Note: the PDK is modified. The flow below ran on IHP SG13G2 with a modified .lib file, in which the cells' delays, pin capacitances and power were randomly rescaled. The results are therefore not those of the original IHP SG13G2. The other PDK files (.lef, .gds, wire RC) are unchanged.

**src/rtl/accel_feeder.sv**
```systemverilog
// ---------------------------------------------------------------------------------------------
// accel_feeder
//
// Streams COUNT 32-bit words from memory (byte address SRC, stride 4, wraps modulo 2^32) into a
// write-only accelerator data port. It then reads one result word back from the accelerator
// and exposes it to the CPU through a small CSR block.
//
// Per job:
//   1. Arm/clear the accelerator.
//   2. For each element: fetch the word from memory, then push it to the accelerator.
//   3. Read the result from the accelerator.
//
// Parameters
//   GAP     minimum clk cycles from one accelerator data write to the next accelerator access.
//           Values below 2 behave as 2.
//   RD_LAT  cycles from the accelerator read strobe to valid a_readdata (>= 1).
//
// Ports
//   clk, reset_n          single rising-edge clock, asynchronous active-low reset
//   s_*                   CPU CSR slave: 0=SRC, 1=COUNT[15:0], 2=CTRL/STATUS, 3=RESULT (RO)
//                         s_readdata is registered; it is valid one cycle after s_read.
//   m_*                   memory read master (waitrequest / readdatavalid handshake)
//   a_*                   accelerator master: a_address 0 = data x, 1 = arm/clear
//   irq                   only with FEEDER_IRQ_EN defined; irq = done & irq-enable
//
// CTRL write bits
//   bit0  start (accepted only while not busy)
//   bit1  clear done
//   bit2  irq enable (FEEDER_IRQ_EN only)
//
// STATUS read
//   {29'b0, irq_en, done, busy}
//
// Optional feature macro: FEEDER_IRQ_EN.
// ---------------------------------------------------------------------------------------------
`timescale 1ns / 1ps

module accel_feeder #(
    parameter int unsigned GAP    = 10,
    parameter int unsigned RD_LAT = 10
) (
    input  logic        clk,
    input  logic        reset_n,
    // CPU CSR slave
    input  logic [1:0]  s_address,
    input  logic        s_read,
    input  logic        s_write,
    input  logic [31:0] s_writedata,
    output logic [31:0] s_readdata,
    // Memory read master
    output logic [31:0] m_address,
    output logic        m_read,
    input  logic        m_waitrequest,
    input  logic [31:0] m_readdata,
    input  logic        m_readdatavalid,
    // Accelerator master
`ifdef FEEDER_IRQ_EN
    output logic        irq,
`endif
    output logic        a_address,
    output logic        a_write,
    output logic [31:0] a_writedata,
    output logic        a_read,
    input  logic [31:0] a_readdata
);

    localparam logic [1:0] AddrSrc    = 2'd0;
    localparam logic [1:0] AddrCount  = 2'd1;
    localparam logic [1:0] AddrCtrl   = 2'd2;
    localparam logic [1:0] AddrResult = 2'd3;

    // The gap counter is loaded on PUSH and counts down to 0, so the load value is GAP-2.
    localparam logic [31:0] GapLoad = (GAP >= 2) ? 32'(GAP - 2) : 32'd0;
    localparam logic [31:0] RdLoad  = (RD_LAT >= 1) ? 32'(RD_LAT - 1) : 32'd0;

    typedef enum logic [3:0] {
        StIdle,
        StArm,
        StFetch,
        StWaitData,
        StPush,
        StGap,
        StReadRes,
        StWaitRes,
        StDone
    } state_e;

    state_e      r_state;
    logic [31:0] r_src;
    logic [15:0] r_count;
    logic [31:0] r_result;
    logic        r_busy;
    logic        r_done;
    logic        r_irq_en;
    logic [31:0] r_addr;       // address of the next element to fetch
    logic [15:0] r_idx;        // number of elements already pushed
    logic [31:0] r_cnt;        // shared down-counter for GAP and WAIT_RES
    logic [31:0] r_s_readdata;
    logic [31:0] r_m_address;
    logic        r_m_read;
    logic        r_a_address;
    logic        r_a_write;
    logic [31:0] r_a_writedata;
    logic        r_a_read;

    logic        w_ctrl_wr;
    logic        w_start;
    logic        w_clear;
    logic [31:0] w_status;

    assign w_ctrl_wr = s_write && (s_address == AddrCtrl);
    assign w_start   = w_ctrl_wr && s_writedata[0] && !r_busy;
    assign w_clear   = w_ctrl_wr && s_writedata[1];

    always_comb begin
        w_status    = 32'b0;
        w_status[0] = r_busy;
        w_status[1] = r_done;
`ifdef FEEDER_IRQ_EN
        w_status[2] = r_irq_en;
`endif
    end

    // Main controller: CSR state and the job FSM share one process, because busy/done are
    // written both by CPU writes and by the sequencer.
    always_ff @(posedge clk or negedge reset_n) begin
        if (!reset_n) begin
            r_state       <= StIdle;
            r_src         <= 32'b0;
            r_count       <= 16'b0;
            r_result      <= 32'b0;
            r_busy        <= 1'b0;
            r_done        <= 1'b0;
            r_irq_en      <= 1'b0;
            r_addr        <= 32'b0;
            r_idx         <= 16'b0;
            r_cnt         <= 32'b0;
            r_m_address   <= 32'b0;
            r_m_read      <= 1'b0;
            r_a_address   <= 1'b0;
            r_a_write     <= 1'b0;
            r_a_writedata <= 32'b0;
            r_a_read      <= 1'b0;
        end else begin
            // Job configuration is frozen while a job runs.
            if (s_write && !r_busy) begin
                if (s_address == AddrSrc) begin
                    r_src <= s_writedata;
                end
                if (s_address == AddrCount) begin
                    r_count <= s_writedata[15:0];
                end
            end
`ifdef FEEDER_IRQ_EN
            if (w_ctrl_wr) begin
                r_irq_en <= s_writedata[2];
            end
`endif
            if (w_clear) begin
                r_done <= 1'b0;
            end

            case (r_state)
                StIdle, StDone: begin
                    r_state <= StIdle;
                    if (w_start) begin
                        r_busy  <= 1'b1;
                        r_done  <= 1'b0;
                        r_addr  <= r_src;
                        r_idx   <= 16'b0;
                        r_state <= StArm;
                        // An empty job passes through ARM without touching the accelerator.
                        if (r_count != 16'b0) begin
                            r_a_write     <= 1'b1;
                            r_a_address   <= 1'b1;
                            r_a_writedata <= 32'b0;
                        end
                    end
                end
                StArm: begin
                    r_a_write <= 1'b0;
                    if (r_count == 16'b0) begin
                        r_result <= 32'b0;
                        r_busy   <= 1'b0;
                        r_done   <= 1'b1;
                        r_state  <= StDone;
                    end else begin
                        r_m_read    <= 1'b1;
                        r_m_address <= r_addr;
                        r_state     <= StFetch;
                    end
                end
                StFetch: begin
                    if (!m_waitrequest) begin
                        r_m_read <= 1'b0;
                        r_state  <= StWaitData;
                    end
                end
                StWaitData: begin
                    if (m_readdatavalid) begin
                        r_a_write     <= 1'b1;
                        r_a_address   <= 1'b0;
                        r_a_writedata <= m_readdata;
                        r_state       <= StPush;
                    end
                end
                StPush: begin
                    r_a_write <= 1'b0;
                    r_idx     <= r_idx + 16'd1;
                    r_addr    <= r_addr + 32'd4;
                    r_cnt     <= GapLoad;
                    r_state   <= StGap;
                end
                StGap: begin
                    if (r_cnt == 32'b0) begin
                        if (r_idx == r_count) begin
                            r_a_read <= 1'b1;
                            r_state  <= StReadRes;
                        end else begin
                            r_m_read    <= 1'b1;
                            r_m_address <= r_addr;
                            r_state     <= StFetch;
                        end
                    end else begin
                        r_cnt <= r_cnt - 32'd1;
                    end
                end
                StReadRes: begin
                    r_a_read <= 1'b0;
                    r_cnt    <= RdLoad;
                    r_state  <= StWaitRes;
                end
                StWaitRes: begin
                    // The counter reaches 0 in the cycle exactly RD_LAT after the strobe.
                    if (r_cnt == 32'b0) begin
                        r_result <= a_readdata;
                        r_busy   <= 1'b0;
                        r_done   <= 1'b1;
                        r_state  <= StDone;
                    end else begin
                        r_cnt <= r_cnt - 32'd1;
                    end
                end
                default: begin
                    r_state <= StIdle;
                end
            endcase
        end
    end

    // Registered CSR read port: the value appears the cycle after s_read and is held.
    always_ff @(posedge clk or negedge reset_n) begin
        if (!reset_n) begin
            r_s_readdata <= 32'b0;
        end else if (s_read) begin
            case (s_address)
                AddrSrc:    r_s_readdata <= r_src;
                AddrCount:  r_s_readdata <= {16'b0, r_count};
                AddrCtrl:   r_s_readdata <= w_status;
                AddrResult: r_s_readdata <= r_result;
                default:    r_s_readdata <= 32'b0;
            endcase
        end
    end

    assign s_readdata  = r_s_readdata;
    assign m_address   = r_m_address;
    assign m_read      = r_m_read;
    assign a_address   = r_a_address;
    assign a_write     = r_a_write;
    assign a_writedata = r_a_writedata;
    assign a_read      = r_a_read;
`ifdef FEEDER_IRQ_EN
    assign irq         = r_done & r_irq_en;
`endif

endmodule

```
**config.mk**
```make
export PLATFORM = ihp-sg13g2
export DESIGN_NAME = accel_feeder
export DESIGN_NICKNAME = d
export VERILOG_FILES = /design/src/rtl/accel_feeder.sv
export SDC_FILE = /design/constraint.sdc
export NUM_CORES = 1
export LEC_CHECK = 0
export ABC_AREA = 1
export BUFFER_PORTS_ARGS = -buffer_cell sg13g2_buf_2
export CORE_MARGIN = 24
export CORE_UTILIZATION = 35
export CTS_BUF_LIST = sg13g2_buf_4 sg13g2_buf_8
export CTS_CLUSTER_SIZE = 7
export DETAILED_ROUTE_END_ITERATION = 10
export LIB_FILES = /design/modified/sg13g2_stdcell_typ_1p20V_25C.lib
export SYNTH_ARGS = -nofsm -noshare
export SYNTH_HDL_FRONTEND = slang
export SYNTH_SLANG_ARGS = --single-unit
```
**constraint.sdc**
```tcl
create_clock -name clk -period 7.1 [get_ports clk]
set_input_delay 1.775 -clock clk [delete_from_list [all_inputs] [get_ports clk]]
set_output_delay 1.775 -clock clk [all_outputs]
set_load 0.01 [all_outputs]
```
**ihp-sg13g2_excerpts/config.mk**
```make
# From ihp-sg13g2/config.mk (excerpt)
# A value set with ?= is a default, which the design's own settings replace.
export DONT_USE_CELLS += \
sg13g2_lgcp_1 \
sg13g2_sighold \
sg13g2_slgcp_1 \
sg13g2_dfrbp_2
export IO_PLACER_V ?= Metal2
export IO_PLACER_H ?= Metal3
export CORE_MARGIN ?= 17.5
export PLACE_DENSITY ?= 0.65
export MIN_ROUTING_LAYER    ?= Metal2
export MAX_ROUTING_LAYER    ?= Metal5
```
**ihp-sg13g2_excerpts/tech.lef**
```lef
# From ihp-sg13g2/lef/sg13g2_tech.lef (excerpt)
LAYER Metal2
  TYPE ROUTING ;
  DIRECTION VERTICAL ;
  PITCH 0.48 ;
  WIDTH 0.20 ;
END Metal2
LAYER Metal3
  TYPE ROUTING ;
  DIRECTION HORIZONTAL ;
  PITCH 0.42 ;
  WIDTH 0.20 ;
END Metal3
LAYER Metal4
  TYPE ROUTING ;
  DIRECTION VERTICAL ;
  PITCH 0.48 ;
  WIDTH 0.20 ;
END Metal4
LAYER Metal5
  TYPE ROUTING ;
  DIRECTION HORIZONTAL ;
  PITCH 0.42 ;
  WIDTH 0.20 ;
END Metal5
# From ihp-sg13g2/lef/sg13g2_stdcell.lef (excerpt)
SITE CoreSite
  CLASS CORE ;
  SIZE 0.48 BY 3.78 ;
END CoreSite
```
**ihp-sg13g2_excerpts/setRC.tcl**
```tcl
# From ihp-sg13g2/setRC.tcl (excerpt)
# Resistance in kohm and capacitance in pF, per um of wire. Final timing uses extracted values instead.
set_layer_rc -layer Metal2 -resistance 2.53519E-03 -capacitance 1.69121E-04
set_layer_rc -layer Metal3 -resistance 1.54329E-03 -capacitance 1.82832E-04
set_layer_rc -layer Metal4 -resistance 6.31424E-04 -capacitance 1.66454E-04
set_layer_rc -layer Metal5 -resistance 6.84051E-04 -capacitance 8.57431E-05
set_wire_rc -signal -resistance 2.07259E-03 -capacitance 1.73072E-04
set_wire_rc -clock -resistance 2.48603E-03 -capacitance 1.44812E-04
```
**ihp-sg13g2_excerpts/modified/cells.lib**
```liberty
/* modified .lib (not the original values) */
/* Excerpt of the modified library that the flow read. Cells: for some kinds of gate, the type with
   the most total area after synthesis of run 1. Some cells of the worst setup path after layout of
   run 1 are included. Delay tables are given for some arcs of that path, cut to the rows and
   columns near its slews and loads. Further tables are examples, with their first few index points
   only. Other cells, attributes and tables are omitted. */
/* /design/modified/sg13g2_stdcell_typ_1p20V_25C.lib (modified) */
library (sg13g2_stdcell_typ_1p20V_25C) {
  delay_model : table_lookup;
  capacitive_load_unit (1,pf);
  leakage_power_unit : "1pW";
  time_unit : "1ns";
  voltage_unit : "1V";
  nom_voltage : 1.2;
  power_lut_template (POWER_7x7ds1) {
    variable_1 : input_transition_time;
    variable_2 : total_output_net_capacitance;
  }
  lu_table_template (TIMING_DELAY_7x7ds1) {
    variable_1 : input_net_transition;
    variable_2 : total_output_net_capacitance;
  }
  power_lut_template (passive_POWER_7x1ds1) {
    variable_1 : input_transition_time;
  }
  cell (sg13g2_a21o_1) {
    area : 12.7008;
    cell_leakage_power : 75.9821;
    pin (X) {
      direction : "output";
      function : "((A1*A2)+B1)";
      timing () {
        related_pin : "A1";
        timing_sense : positive_unate;
        timing_type : combinational;
        cell_rise (TIMING_DELAY_7x7ds1) {
          index_1 ("0.0186, 0.0966");
          index_2 ("0.001, 0.0234");
          values ( \
            "0.103384, 0.193869", \
            "0.149303, 0.239948" \
          );
        }
      }
    }
    pin (A1) {
      direction : "input";
      capacitance : 0.00285346;
    }
    pin (A2) {
      direction : "input";
      capacitance : 0.00294771;
    }
    pin (B1) {
      direction : "input";
      capacitance : 0.00276321;
    }
  }
  cell (sg13g2_and4_1) {
    area : 14.5152;
    cell_leakage_power : 138.237;
    pin (X) {
      direction : "output";
      function : "(A*B*C*D)";
      timing () {
        related_pin : "A";
        timing_sense : positive_unate;
        timing_type : combinational;
        cell_rise (TIMING_DELAY_7x7ds1) {
          index_1 ("0.0186, 0.0966");
          index_2 ("0.001, 0.0234");
          values ( \
            "0.114921, 0.198617", \
            "0.145299, 0.229687" \
          );
        }
      }
    }
    pin (A) {
      direction : "input";
      capacitance : 0.00334138;
    }
    pin (B) {
      direction : "input";
      capacitance : 0.00351906;
    }
    pin (C) {
      direction : "input";
      capacitance : 0.00351258;
    }
    pin (D) {
      direction : "input";
      capacitance : 0.0035238;
    }
  }
  cell (sg13g2_buf_1) {
    area : 7.2576;
    cell_leakage_power : 60.6744;
    pin (X) {
      direction : "output";
      function : "A";
      timing () {
        related_pin : "A";
        timing_sense : positive_unate;
        timing_type : combinational;
        cell_fall (TIMING_DELAY_7x7ds1) {
          index_1 ("0.0186, 0.0966, 0.174");
          index_2 ("0.0234, 0.039, 0.0648");
          values ( \
            "0.0917073, 0.121358, 0.170143", \
            "0.120816, 0.150522, 0.199346", \
            "0.138944, 0.168744, 0.217698" \
          );
        }
      }
    }
    pin (A) {
      direction : "input";
      capacitance : 0.00328192;
    }
  }
  cell (sg13g2_buf_2) {
    area : 9.072;
    pin (X) {
      direction : "output";
      function : "A";
      timing () {
        related_pin : "A";
        timing_sense : positive_unate;
        timing_type : combinational;
        cell_fall (TIMING_DELAY_7x7ds1) {
          index_1 ("0.0186, 0.0966, 0.174");
          index_2 ("0.001, 0.0468");
          values ( \
            "0.0518905, 0.104183", \
            "0.0827294, 0.136127", \
            "0.103005, 0.158021" \
          );
        }
      }
    }
    pin (A) {
      direction : "input";
      capacitance : 0.00379793;
    }
  }
  cell (sg13g2_dfrbpq_1) {
    area : 48.9888;
    cell_leakage_power : 234.837;
    pin (Q) {
      direction : "output";
      function : "IQ";
      timing () {
        related_pin : "CLK";
        timing_sense : non_unate;
        timing_type : rising_edge;
        cell_rise (TIMING_DELAY_7x7ds1) {
          index_1 ("0.0186, 0.0966");
          index_2 ("0.001, 0.0234");
          values ( \
            "0.176633, 0.250358", \
            "0.219088, 0.293463" \
          );
        }
      }
    }
    pin (CLK) {
      direction : "input";
      capacitance : 0.0034898;
      internal_power () {
        rise_power (passive_POWER_7x1ds1) {
          index_1 ("0.0186, 0.0966");
          values ( \
            "0.0152446, 0.0147115" \
          );
        }
      }
    }
    pin (D) {
      direction : "input";
      capacitance : 0.00178872;
    }
    pin (RESET_B) {
      direction : "input";
      capacitance : 0.00640919;
    }
    ff (IQ,IQN) {
      clear : "RESET_B'";
      clocked_on : "CLK";
      next_state : "D";
    }
  }
  cell (sg13g2_inv_1) {
    area : 5.4432;
    cell_leakage_power : 38.432;
    pin (Y) {
      direction : "output";
      function : "!(A)";
      timing () {
        related_pin : "A";
        timing_sense : negative_unate;
        timing_type : combinational;
        cell_fall (TIMING_DELAY_7x7ds1) {
          index_1 ("0.0966, 0.174, 0.3294");
          index_2 ("0.001, 0.0234, 0.039, 0.0648");
          values ( \
            "0.0305568, 0.0907445, 0.119721, 0.164518", \
            "0.0388132, 0.116959, 0.151052, 0.200091", \
            "0.0492554, 0.156187, 0.200168, 0.259682" \
          );
        }
      }
    }
    pin (A) {
      direction : "input";
      capacitance : 0.00301082;
    }
  }
  cell (sg13g2_mux2_1) {
    area : 18.144;
    cell_leakage_power : 140.413;
    pin (X) {
      direction : "output";
      function : "(!S*A0)+(S*A1)";
      timing () {
        related_pin : "A0";
        timing_sense : positive_unate;
        timing_type : combinational;
        cell_rise (TIMING_DELAY_7x7ds1) {
          index_1 ("0.0186, 0.0966");
          index_2 ("0.001, 0.0234, 0.039");
          values ( \
            "0.080873, 0.153164, 0.198604", \
            "0.117227, 0.189858, 0.235397" \
          );
        }
      }
    }
    pin (A0) {
      direction : "input";
      capacitance : 0.00386496;
    }
    pin (A1) {
      direction : "input";
      capacitance : 0.00400961;
    }
    pin (S) {
      direction : "input";
      capacitance : 0.00701993;
    }
  }
  cell (sg13g2_nand2_1) {
    area : 7.2576;
    cell_leakage_power : 52.8096;
    pin (Y) {
      direction : "output";
      function : "!(A*B)";
      timing () {
        related_pin : "A";
        timing_sense : negative_unate;
        timing_type : combinational;
        cell_rise (TIMING_DELAY_7x7ds1) {
          index_1 ("0.0186, 0.0966, 0.174, 0.3294");
          index_2 ("0.001, 0.0234, 0.039, 0.0648, 0.108");
          values ( \
            "0.0165841, 0.063408, 0.0949701, 0.147037, 0.234218", \
            "0.0319051, 0.0945445, 0.127232, 0.179657, 0.266794", \
            "0.0395509, 0.119215, 0.155807, 0.210217, 0.297766", \
            "0.0491545, 0.15745, 0.20339, 0.266749, 0.36009" \
          );
        }
        cell_fall (TIMING_DELAY_7x7ds1) {
          index_1 ("0.0186, 0.0966, 0.174, 0.3294, 0.6408");
          index_2 ("0.001, 0.0234, 0.039");
          values ( \
            "0.022009, 0.0906237, 0.137155", \
            "0.0386398, 0.120887, 0.168029", \
            "0.0480141, 0.146875, 0.197239", \
            "0.0608338, 0.187723, 0.246807", \
            "0.0790137, 0.247999, 0.323386" \
          );
        }
      }
      internal_power () {
        related_pin : "B";
        rise_power (POWER_7x7ds1) {
          index_1 ("0.0186, 0.0966");
          index_2 ("0.001, 0.0234, 0.039");
          values ( \
            "0.00243605, 0.0026203, 0.00258948", \
            "0.00224554, 0.0024503, 0.00245679" \
          );
        }
      }
    }
    pin (A) {
      direction : "input";
      capacitance : 0.00424232;
    }
    pin (B) {
      direction : "input";
      capacitance : 0.00437784;
    }
  }
  cell (sg13g2_nand3_1) {
    area : 9.072;
    pin (Y) {
      direction : "output";
      function : "!(A*B*C)";
      timing () {
        related_pin : "B";
        timing_sense : negative_unate;
        timing_type : combinational;
        cell_fall (TIMING_DELAY_7x7ds1) {
          index_1 ("0.0186, 0.0966, 0.174");
          index_2 ("0.001, 0.0234");
          values ( \
            "0.0389198, 0.137709", \
            "0.0578897, 0.162837", \
            "0.0703989, 0.185866" \
          );
        }
      }
    }
    pin (A) {
      direction : "input";
      capacitance : 0.00423326;
    }
    pin (B) {
      direction : "input";
      capacitance : 0.00442395;
    }
    pin (C) {
      direction : "input";
      capacitance : 0.00437938;
    }
  }
  cell (sg13g2_nor3_1) {
    area : 9.072;
    pin (Y) {
      direction : "output";
      function : "!(A+B+C)";
      timing () {
        related_pin : "B";
        timing_sense : negative_unate;
        timing_type : combinational;
        cell_rise (TIMING_DELAY_7x7ds1) {
          index_1 ("0.0186, 0.0966");
          index_2 ("0.001, 0.0234, 0.039");
          values ( \
            "0.0834547, 0.316093, 0.476107", \
            "0.112885, 0.349706, 0.51015" \
          );
        }
      }
    }
    pin (A) {
      direction : "input";
      capacitance : 0.00349274;
    }
    pin (B) {
      direction : "input";
      capacitance : 0.00350582;
    }
    pin (C) {
      direction : "input";
      capacitance : 0.00336256;
    }
  }
  cell (sg13g2_nor4_1) {
    area : 10.8864;
    cell_leakage_power : 50.8785;
    pin (Y) {
      direction : "output";
      function : "!(A+B+C+D)";
    }
    pin (A) {
      direction : "input";
      capacitance : 0.00346463;
    }
    pin (B) {
      direction : "input";
      capacitance : 0.00348348;
    }
    pin (C) {
      direction : "input";
      capacitance : 0.0034479;
    }
    pin (D) {
      direction : "input";
      capacitance : 0.0032858;
    }
  }
  cell (sg13g2_o21ai_1) {
    area : 9.072;
    cell_leakage_power : 63.32;
    pin (Y) {
      direction : "output";
      function : "!((A1+A2)*B1)";
      timing () {
        related_pin : "A1";
        timing_sense : negative_unate;
        timing_type : combinational;
        cell_rise (TIMING_DELAY_7x7ds1) {
          index_1 ("0.0186, 0.0966");
          index_2 ("0.001, 0.0234");
          values ( \
            "0.082215, 0.275061", \
            "0.117278, 0.314919" \
          );
        }
      }
      internal_power () {
        related_pin : "B1";
        rise_power (POWER_7x7ds1) {
          index_1 ("0.0186, 0.0966, 0.174");
          index_2 ("0.001, 0.0234");
          values ( \
            "0.00176066, 0.00229458", \
            "0.00160122, 0.0020492", \
            "0.00175537, 0.00189881" \
          );
        }
      }
    }
    pin (A1) {
      direction : "input";
      capacitance : 0.00448416;
    }
    pin (A2) {
      direction : "input";
      capacitance : 0.004443;
    }
    pin (B1) {
      direction : "input";
      capacitance : 0.00426881;
    }
  }
  cell (sg13g2_xnor2_1) {
    area : 14.5152;
    cell_leakage_power : 153.866;
    pin (Y) {
      direction : "output";
      function : "!(A^B)";
      timing () {
        related_pin : "A";
        timing_sense : non_unate;
        timing_type : combinational;
        cell_rise (TIMING_DELAY_7x7ds1) {
          index_1 ("0.0186, 0.0966, 0.174");
          index_2 ("0.001, 0.0234");
          values ( \
            "0.0582038, 0.199464", \
            "0.0876734, 0.233884", \
            "0.105981, 0.263613" \
          );
        }
      }
    }
    pin (A) {
      direction : "input";
      capacitance : 0.0075332;
    }
    pin (B) {
      direction : "input";
      capacitance : 0.00681834;
    }
  }
}
```
The following results are with the modified .lib, not the original.
# Use of the excerpt's cells after synthesis of run 1
# synth_cell_usage
cell	count	total_area_um2
dfrbpq_1	266	13031.0
nand2_1	562	4078.8
o21ai_1	138	1251.9
inv_1	205	1115.9
nand3_1	86	780.2
mux2_1	35	635.0
buf_1	46	333.8
xnor2_1	19	275.8
a21o_1	6	76.2
buf_2	8	72.6
nor4_1	6	65.3
nor3_1	2	18.1
and4_1	1	14.5
other types (12)	157	1658.2
all cells	1537	23407.4

# Worst setup path after layout of run 1, arc by arc
# Loads are pin plus wire capacitance. Wire resistance can move a delay away from a plain table lookup.
# layout_launch
path_kind	in2reg
port_arrival_ns	1.7750
# layout_path_arcs
cell	pins	edges	wire_delay_in_ns	input_transition_ns	fanout	load_cap_pF	arc_delay_ns
buf_2	A to X	fall to fall	0.0001	0.0002	4	0.0168	0.0625
inv_1	A to Y	fall to rise	0.0001	0.0316	1	0.0071	0.0326
nand2_1	A to Y	rise to fall	0.0001	0.0291	2	0.0097	0.0514
nor3_1	B to Y	fall to rise	0.0001	0.0484	2	0.0327	0.4239
nand2_1	A to Y	rise to fall	0.0016	0.5031	5	0.0349	0.2714
nand2_1	A to Y	fall to rise	0.0005	0.2146	8	0.0449	0.1810
inv_1	A to Y	rise to fall	0.0002	0.1541	5	0.0238	0.1109
buf_1	A to X	fall to fall	0.0001	0.0789	8	0.0460	0.1566
buf_1	A to X	fall to fall	0.0010	0.1251	6	0.0324	0.1446
buf_1	A to X	fall to fall	0.0003	0.0906	8	0.0495	0.1672
nand2_1	A to Y	fall to rise	0.0009	0.1343	1	0.0051	0.0485
nand3_1	B to Y	rise to fall	0.0000	0.0407	1	0.0037	0.0565
# layout_capture
t_arrival_ns	3.4871
required_ns	7.2237
slack_ns	3.7366

The following results are with the modified .lib, not the original.
==> run metrics, run 1 <==
clk buf depth=3; Post-Synthesis Cells=1537; R2R Path End=m_address[26]; Peak VDD IR=0.01335 V; area grow syn2layout=14.34%; Synth cell types=25; clock tree from TritonCTS=done; First DRT Iteration DRCs=473; CTS resizes=0; chip height=between 300 and 400 um; total grt overflow=0; crit path kind=input pin to flip-flop; Seq/Total Area, Yosys=0.5567; synthesized area=~23000 um^2; Initial Utilization=0.3579; Clock Skew=slightly below 0.009 ns; Clk Latency, worst-skew pair=0.27 ns; Max Slew Vio Count=0; port bufs=203; cell taking the most area after synthesis=dfrbpq_1; Tmin final=about 3.4 ns; DP Area=25610 um^2; DRT Wirelength=49710 um; Synth Net Count=~1.6k; Pwr Density=~240 nW/um^2; Antenna diodes=0; Setup crit end kind=flip-flop; RSZ-0062 raised after global routing=no; DR vias=10.65k; Avg Cell Area, Syn=between 15 and 20 um^2; Critical Path RT=7.22 ns; Slew @ Worst Pin=0.5636 ns; io pins=204; Slew HR=0.7752; H-Tree Depth=3; first-pass GRT wire length=between 70000 and 80000 um; Total GRT Usage=0.06827; Root Driver=buf_8; DP HPWL=roughly 40000 um; DIE AREA=94010 um^2; CTS Sinks=266; register bit total from synthesis=266; HP Class=flip-flop to flip-flop; drt drc=0; RePlAce Congestion=0.5685; PnR worst setup slack=about 3.7 ns; R2R Path Start=r_cnt[0]; drt first pass iters=4; Yosys warning count=1; fin area=26760 um^2; setup violators final=0; top cell type's share of synthesized area=0.5567; Max Fclk=297.3 MHz; Die W=306.6 um; TNS Setup=0 ns; vias in the first global route=11.14k; Core ar.=65400 um^2; largest net degree at the start of global routing=9; crit path DAT=3.49 ns; final antenna-violating net count=0; R2R depth=29; status=completed; crit-path max FO=8; clock-pin slew on the worst setup and hold paths=around 0.03 ns; initial antenna violation count=0; max-fanout violation count=0; Min-Delay Endpoint=r_cnt[31]; crit share post-route=0.4737; fraction of layout cells with a size suffix above 1=0.1467; setup slack at placement=3.432 ns; Max Cap Violations=0; hold-fix buffers at CTS=0; Post-CTS Setup Bufs=0; Hold Violations, Final=0; Std-Cell Rows=67; min-delay src=r_cnt[31]; # Taps=0; Nets=1958; CTS Buf Count=47; top cells by area, synth=dfrbpq_1 56%, nand2_1 17%, o21ai_1 5.3%; most frequent cells after synthesis=562 x nand2_1, 266 x dfrbpq_1, 205 x inv_1; vias per inst=5.746; Leak Pwr=1221 nW; hold path depth=2; reg2reg setup slack=3.87 ns; wire per inst=26.81 um; cell with the most instances after synthesis=nand2_1; Worst setup SP type=input pin; Post-synth top flop=dfrbpq_1
-- critical path, stage by stage --
cell and delay, ns:
buf_2 0.06, inv_1 0.03, nand2_1 0.05, nor3_1 0.42, nand2_1 0.27, nand2_1 0.18, inv_1 0.11, buf_1 0.16
buf_1 0.14, buf_1 0.17, nand2_1 0.05, nand3_1 0.06
-- cell families (layout without fill, tap and decap cells) --
logic type | after synthesis | count (layout) | share of synthesized area
AOI/OAI and AO/OA | 152 | 152 | 0.06022
muxes | 35 | 35 | 0.02713
xor gates and xnor gates | 20 | 20 | 0.01240
and+or+nand+nor | 783 | 783 | 0.2675
buffers and inverters | 281 | 598 | 0.07604
DFF | 266 | 266 | 0.5567
-- registers in the layout, summed over array words and instances, names as in the netlist --
signal	cells
a_writedata	32
m_address	32
r_addr	32
r_cnt	32
r_result	32
r_src	32
s_readdata	32
r_count	16
r_idx	16
r_state	4
a_address	1
a_read	1
a_write	1
m_read	1
r_busy	1
r_done	1
-- report_power, final --
| group | switching, mW | internal, mW |
|---|---|---|
| logic | 0.875 | 0.518 |
| clock network | 0.457 | 0.382 |
| registers | 0.364 | 3.89 |
-- cell type report --
type,instances,area (um^2)
multi-input combinational,990,8597
sequential,266,13030
timing repair buffer,333,2785
clock buffer,49,1156
inverter,216,1196
fill,4040,38640
-- metal layers --
| layer | global-route usage | wire length, um | up-vias |
|---|---|---|---|
| Metal5 | 0 | 0 | - |
| Metal4 | 0.001454 | 1052 | 0 |
| Metal3 | 0.1183 | 24030 | 152 |
| Metal2 | 0.1569 | 24620 | 4766 |
| Metal1 | - | - | 5736 |
-- worst max-delay path by stage --
stage | start | endpoint | slack [ns] | cells after the start
after floorplan | s_address[0] | a_writedata[22] | 4.30 | 11
after global placement | s_address[0] | a_writedata[17] | 3.45 | 12
after detailed placement | s_address[0] | r_addr[22] | 3.43 | 12
after CTS | s_address[0] | r_addr[22] | 3.74 | 12
after global routing | r_cnt[0] | m_address[24] | 3.50 | 29
final | s_address[0] | r_addr[22] | 3.74 | 12
-- metrics by stage --
stage,util,instances,power (mW),hold slack [ns]
2_1_floorplan,-,1537,5.183,0.2693
3_3_place_gp,0.3916,1805,5.647,0.2784
3_5_place_dp,0.3916,1805,5.681,0.2842
4_1_cts,0.4092,1854,6.519,0.2929
5_1_grt,0.4092,1854,6.782,0.3007
6_report,0.4092,1854,6.485,0.2906
-- cell usage in the layout, fill, tap and decap left out --
cell      Yosys  final
inv_1       205    205
nor2_1        6      6
dfrbpq_1    266    266
a21o_1        6      6
xor2_1        1      1
nand4_1      76     76
nor3_1        2      2
nor2_2        1      1
nand2_2       8      8
mux2_1       35     35
o21ai_1     138    138
buf_2         8    203
nand3_1      86     86
buf_8         2     49
inv_2        11     11
xnor2_1      19     19
buf_1        46    130
a22oi_1       5      5
nand3b_1      5      5
nor4_1        6      6
a21oi_1       3      3
nand2_1     562    562
and4_1        1      1
nand2b_1     30     30
Note: power is estimated with default switching activity, not from simulation.
==> run 2, diff against run 1 <==
clock period = 2.9 ns   (was 7.1 ns; I/O delays follow)
The following results are with the modified .lib, not the original.
==> run 2 against run 1 <==
Net effect:
- final area rose by 0.60%
- clock skew rose by 0.0035 ns
- cell count rose by 0.97%
- critical path depth rose by 15
- sequential cell count did not move
- sequential share of layout area fell by 0.29 points
- setup slack got worse by 3.5 ns
- register-to-register slack got worse by 3.6 ns
- sequential power rose by 140%
- clock-buffer cell count did not move
- total power rose by 150%
- critical endpoint is now m_address[14]
- largest power group unchanged
- critical path type is now flip-flop to flip-flop
- combinational power rose to 2.5 times the previous value
==> run metrics, run 2 (synthesis results as in run 1) <==
status=completed; Nets=1976 (+0.92%); DP Area=25720 um^2 (+0.42%); RePlAce Congestion=0.5700 (+0.26%); TNS Setup=0 ns (unchanged); wire per inst=26.69 um (-0.45%); First DRT Iteration DRCs=545 (+15%); Slowest-stage cell, CP=dfrbpq_1; combinational share of power=0.219 (+0.004); H-Tree Depth=3 (unchanged); Slew @ Worst Pin=0.6180 ns (+0.05444 ns); drt first pass iters=4 (unchanged); Metal3 GRT Util=0.1171 (-0.001153); commonest cells after routing, fill and taps aside=562 x nand2_1, 266 x dfrbpq_1, 212 x buf_2, 205 x inv_1, 138 x o21ai_1; crit path DAT=2.76 ns (-0.73 ns); Root Driver=buf_8; max-fanout violation count=0 (unchanged); hold path depth=2 (unchanged); Pwr Density=593.2 nW/um^2 (+140%); most used routing layer=Metal2; Pint=11.75 mW (+150%); Max Fclk=380.3 MHz; Total GRT Usage=0.06821 (about the same); clock tree from TritonCTS=done; final antenna-violating net count=0 (unchanged); Slew HR=0.7535 (-0.02171); port bufs=203 (unchanged); CP Depth=27 (+15); Setup crit end kind=flip-flop; R2R depth=27 (-6.9%); total grt overflow=0 (unchanged); Metal2 global-route usage=0.1596 (+0.002680); sw frac=0.2640 (+0.002552); CP peak stage delay=0.25 ns (-0.17 ns); total power draw=15.97 mW (+150%); Core ar.=65400 um^2 (unchanged); clock-pin slew on the worst setup and hold paths=0.03 ns (about the same); sequential share of power=0.651 (-0.005); vias per inst=5.797 (+0.88%); vias in the first global route=11.09k (-0.42%); initial antenna violation count=0 (unchanged); fin area=26930 um^2 (+0.60%); CP most frequent cell=inv_2; HP Class=flip-flop to flip-flop; RSZ-0062 raised after global routing=no; # Taps=0 (unchanged); WHS=0.2925 ns (+0.001820 ns); Clk Latency, worst-skew pair=0.27 ns (about the same); Max Cap Violations=0 (unchanged); CTS Buf Count=47 (unchanged); Die W=306.6 um (unchanged); Antenna diodes=0 (unchanged); Std-Cell Rows=67 (unchanged); reg2reg setup slack=0.27 ns (-3.60 ns); drt drc=0 (unchanged); area grow syn2layout=15.03%; clock power share=0.130 (about the same); Final Util=0.4117 (+0.002469); first-pass GRT wire length=75470 um (about the same); crit path kind=flip-flop to flip-flop; GR Util Metal4=0 (-0.001454); Max Slew Vio Count=0 (unchanged); Critical Path RT=3.03 ns (-4.19 ns); clk buf depth=3 (unchanged); chip height=306.6 um (unchanged); Leak Pwr=1220 nW (about the same); fillers=4014 (-0.64%); Clock Skew=0.01245 ns (+0.003542 ns); CTS Sinks=266 (unchanged); commonest non-fill, non-tap cell in the layout=nand2_1; DR vias=10.85k (+1.9%); DP HPWL=40410 um (+0.47%); DIE AREA=94010 um^2 (unchanged); Peak VDD IR=0.01688 V (+26%); setup violators final=0 (unchanged); crit-path max FO=8 (unchanged); DRT Wirelength=49960 um (+0.52%); Top delay family on crit path=simple AND/OR/NAND/NOR gates; Initial Utilization=0.3579 (unchanged); largest net degree at the start of global routing=9 (unchanged); io pins=204 (unchanged); WP buf/inv=12 (+6); crit share post-route=0.9068; Tmin final=around 2.6 ns; fraction of layout cells with a size suffix above 1=0.1512 (+0.004465); Worst setup SP type=flip-flop; Psw=4.218 mW (+150%); Hold Violations, Final=0 (unchanged)
-- run 2: layout make-up --
type / instances / area (um^2) / share of cell area
Clock buffer: 49 / 1156 / 0.04292
Multi-Input combinational cell: 990 / 8597 / 0.3193
Timing Repair Buffer: 351 / 2947 / 0.1094
Inverter: 216 / 1196 / 0.04441
Sequential cell: 266 / 13030 / 0.4840
-- run 2: worst paths after layout --
check | from | end
max | r_cnt[0] | m_address[14]
min | r_cnt[31] | r_cnt[31]
max reg2reg | r_cnt[0] | m_address[14]
min reg2reg | r_cnt[31] | r_cnt[31]
max in group asynchronous | reset_n | r_src[23]
min in group asynchronous | reset_n | r_addr[1]
-- run 2: metal layers --
metal	routed length (um)	up-vias	share of wire
Metal5	24	-	0.00048
Metal3	23550	207	0.47
Metal2	25280	4878	0.51
Metal1	-	5763	-
Metal4	1117	4	0.022
-- run 2: per-stage QoR --
stage          std cells  worst slack [ns]
2_1_floorplan       1537            0.5788
3_3_place_gp        1817            0.2579
3_5_place_dp        1817            0.1971
4_1_cts             1866            0.1759
5_1_grt             1872          0.003869
6_report            1872            0.2702
-- run 2: power groups by stage --
stage          combinational (mW)  sequential, mW  clock, mW
6_report                     3.50            10.4       2.07
5_1_grt                      3.91            10.5       2.23
4_1_cts                      3.49            10.4       2.09
3_5_place_dp                 3.48            10.5          0
3_3_place_gp                 3.40            10.5          0
2_1_floorplan                2.42            10.3          0
-- run 2: worst min-delay path: stages, from the launching register on --
cell      delay (ns)
dfrbpq_1        0.21
nand3_1         0.03
inv_1           0.02
-- run 2: what timing repair did --
item                                    in CTS  in global routing
setup buffers                                0                  6
hold buffers                                 0                  0
endpoints found under the setup margin       0                 92
resized for setup                            0                  2
==> run 3, diff against run 2 <==
ABC_AREA = default   (was 1)
The following results are with the modified .lib, not the original.
==> run 3 against run 2 <==
Net effect:
- via count decreased by 7.5%
- final area fell by 4.0%
- sequential power fell by 5%
- critical path depth down 19
- largest power group unchanged
- sequential cell count unchanged
- critical path type unchanged
- clock power hardly changed
==> run metrics, run 3 <==
status=completed; Root Driver=buf_8; clk buf depth=3 (unchanged); clock power share=0.140 (+0.010); First DRT Iteration DRCs=540 (-0.92%); # Taps=0 (unchanged); Top delay family on crit path=simple AND/OR/NAND/NOR gates; total power draw=14.94 mW (-6.5%); Post-Synthesis Cells=1224 (-20%); wire per inst=34.47 um (+29%); Max Fclk=437.9 MHz (+15%); commonest cells after routing, fill and taps aside=266 x dfrbpq_1, 204 x buf_2, 130 x buf_1, 100 x inv_1, 100 x mux2_1; Synth cell types=36 (+44%); Critical Path RT=3.02 ns (about the same); Clk Latency, worst-skew pair=0.27 ns (about the same); Clock Skew=0.009181 ns (-0.003270 ns); CP peak stage delay=0.34 ns (+0.09 ns); clock tree from TritonCTS=done; sw frac=0.2464 (-0.01769); CTS resizes=0 (unchanged); HP Class=flip-flop to flip-flop; Slew @ Worst Pin=0.6185 ns (+0.0004863 ns); top cells by area, synth=dfrbpq_1 58%, mux2_1 8.0%, o21ai_1 4.0%; Max Cap Violations=0 (unchanged); Psw=3.681 mW (-13%); Slew HR=0.7533 (about the same); Avg Cell Area, Syn=18.51 um^2 (+22%); Post-synth top flop=dfrbpq_1; final antenna-violating net count=0 (unchanged); commonest non-fill, non-tap cell in the layout=dfrbpq_1; io pins=204 (unchanged); Total GRT Usage=0.07381 (+0.005597); RSZ-0062 raised after global routing=no; Std-Cell Rows=66 (-1.5%); Nets=1629 (-18%); Cell Chain, Critical Path=nor4_2, and3_2, nand3_1, nor2_2, or2_2, buf_4, buf_1, o21ai_1; most frequent cells after synthesis=266 x dfrbpq_1, 100 x inv_1, 100 x mux2_1; area of the multi-input gates=8286 um^2 (-3.6%); register bit total from synthesis=266 (unchanged); CTS Buf Count=47 (unchanged); vias per inst=6.586 (+14%); non-filler cells, final=1525 (-19%); RePlAce Congestion=0.5193 (-8.9%); FF/Latch Area=13030 um^2 (unchanged); DP HPWL=41870 um (+3.6%); WHS=0.3345 ns (+0.04200 ns); Core ar.=63470 um^2 (-3.0%); Initial Utilization=0.3569 (-0.0009570); crit path DAT=2.40 ns (-0.36 ns); Yosys warning count=1 (unchanged); Slowest-stage cell, CP=nor4_2; Synth Net Count=1328 (-19%); port bufs=203 (unchanged); Tmin final=2.283 ns (-0.3463 ns); fillers=3902 (-2.8%); Leak Pwr=1184 nW (-3.0%); Hold Violations, Final=0 (unchanged); top cell type's share of synthesized area=0.5753 (+0.01857); crit path kind=flip-flop to flip-flop; DRT Wirelength=52570 um (+5.2%); Pint=11.26 mW (-4.2%); chip height=302.4 um (-1.4%); sequential share of power=0.663 (+0.012); crit-path max FO=8 (unchanged); clock-pin slew on the worst setup and hold paths=0.03 ns (about the same); total grt overflow=0 (unchanged); fraction of layout cells with a size suffix above 1=0.1757 (+0.02456); placed cells=1476 (-19%); Antenna diodes=0 (unchanged); WP buf/inv=2 (-10); Max Slew Vio Count=0 (unchanged); TNS Setup=0 ns (unchanged); CTS Sinks=266 (unchanged); DIE AREA=91450 um^2 (-2.7%); drt first pass iters=5 (+1); Peak VDD IR=0.007415 V (-56%); max-fanout violation count=0 (unchanged); first-pass GRT wire length=79060 um (+4.8%); synthesized area=22650 um^2 (-3.2%); cell with the most instances after synthesis=dfrbpq_1; cell taking the most area after synthesis=dfrbpq_1; area grow syn2layout=14.13%; DR vias=10.04k (-7.5%); Setup crit end kind=flip-flop; drt drc=0 (unchanged); largest net degree at the start of global routing=9 (unchanged); H-Tree Depth=3 (unchanged); Seq/Total Area, Yosys=0.5753 (+0.01857); Die W=302.4 um (-1.4%); Final Util=0.4074 (-0.004320); Worst setup SP type=flip-flop; Post-CTS Setup Bufs=0 (unchanged); crit share post-route=0.7874 (-0.1194); setup violators final=0 (unchanged); initial antenna violation count=0 (unchanged); Pwr Density=577.9 nW/um^2 (-2.6%); hold-fix buffers at CTS=0 (unchanged); vias in the first global route=10.41k (-6.1%); combinational share of power=0.197 (-0.022)
[run 3: changes by cell type in the layout (fill, tap and decap cells not counted), moves of 56 or more]
cell	change
a21oi_1	+61
a22oi_1	+67
inv_1	-105
mux2_1	+65
nand2_1	-468
nand4_1	-56
nor2_1	+90
[run 3: power groups by stage]
stage                     Clock, mW  Sequential [mW]  Combinational, mW
after detailed placement          0             9.96               2.95
after global routing           2.27             10.0               3.27
after CTS                      2.12             9.91               2.96
after floorplan                   0             9.96               2.16
final                          2.09             9.90               2.95
after global placement            0             9.94               2.90
[run 3: worst paths after layout]
check / from / to / slack [ns] / depth (start not counted)
hold / removal: r_done / r_done / 0.33 / 2
setup reg to reg: r_cnt[0] / r_result[4] / 0.62 / 8
hold reg to reg: r_done / r_done / 0.33 / 2
min in group asynchronous: reset_n / r_src[22] / 0.91 / 2
max in group asynchronous: reset_n / s_readdata[9] / 1.39 / 4
setup / recovery: r_cnt[0] / r_result[4] / 0.62 / 8
[run 3: worst min-delay path: stages (launching register included)]
cell and delay, ns:
dfrbpq_1 0.22, nand3_1 0.05, nand2b_1 0.04
[run 3: cell families (layout without fill, tap and decap cells)]
| logic type | after synthesis | after routing | synth area share |
|---|---|---|---|
| AND/OR/NAND/NOR | 389 | 389 | 0.1537 |
| multiplexers | 102 | 102 | 0.08346 |
| buffers and inverters | 185 | 486 | 0.05903 |
| XOR/XNOR | 20 | 20 | 0.01282 |
| AO/OA/AOI/OAI | 262 | 262 | 0.1157 |
| flip-flops | 266 | 266 | 0.5753 |
[run 3: cell type report]
cell class	count	share of cell area
Timing Repair Buffer	337	0.1098
Multi-Input combinational cell	773	0.3205
Inverter	100	0.02105
Clock buffer	49	0.04470
Sequential cell	266	0.5040
[run 3: routing by layer]
layer   share of wire  track usage  wire, um  vias to the layer above
Metal1              -            -         -                     5077
Metal2           0.51       0.1801     26970                     4747
Metal3           0.46       0.1201     24140                      219
Metal4          0.028    0.0009653      1469                        0
Metal5              0            0         0                        -
[run 3: metrics by stage]
step	area [um^2]	worst slack, ns
final	25860	0.6165
after global routing	25860	0.4564
after CTS	25860	0.6270
after detailed placement	24700	0.6023
after global placement	24700	0.6642
after floorplan	22650	1.078
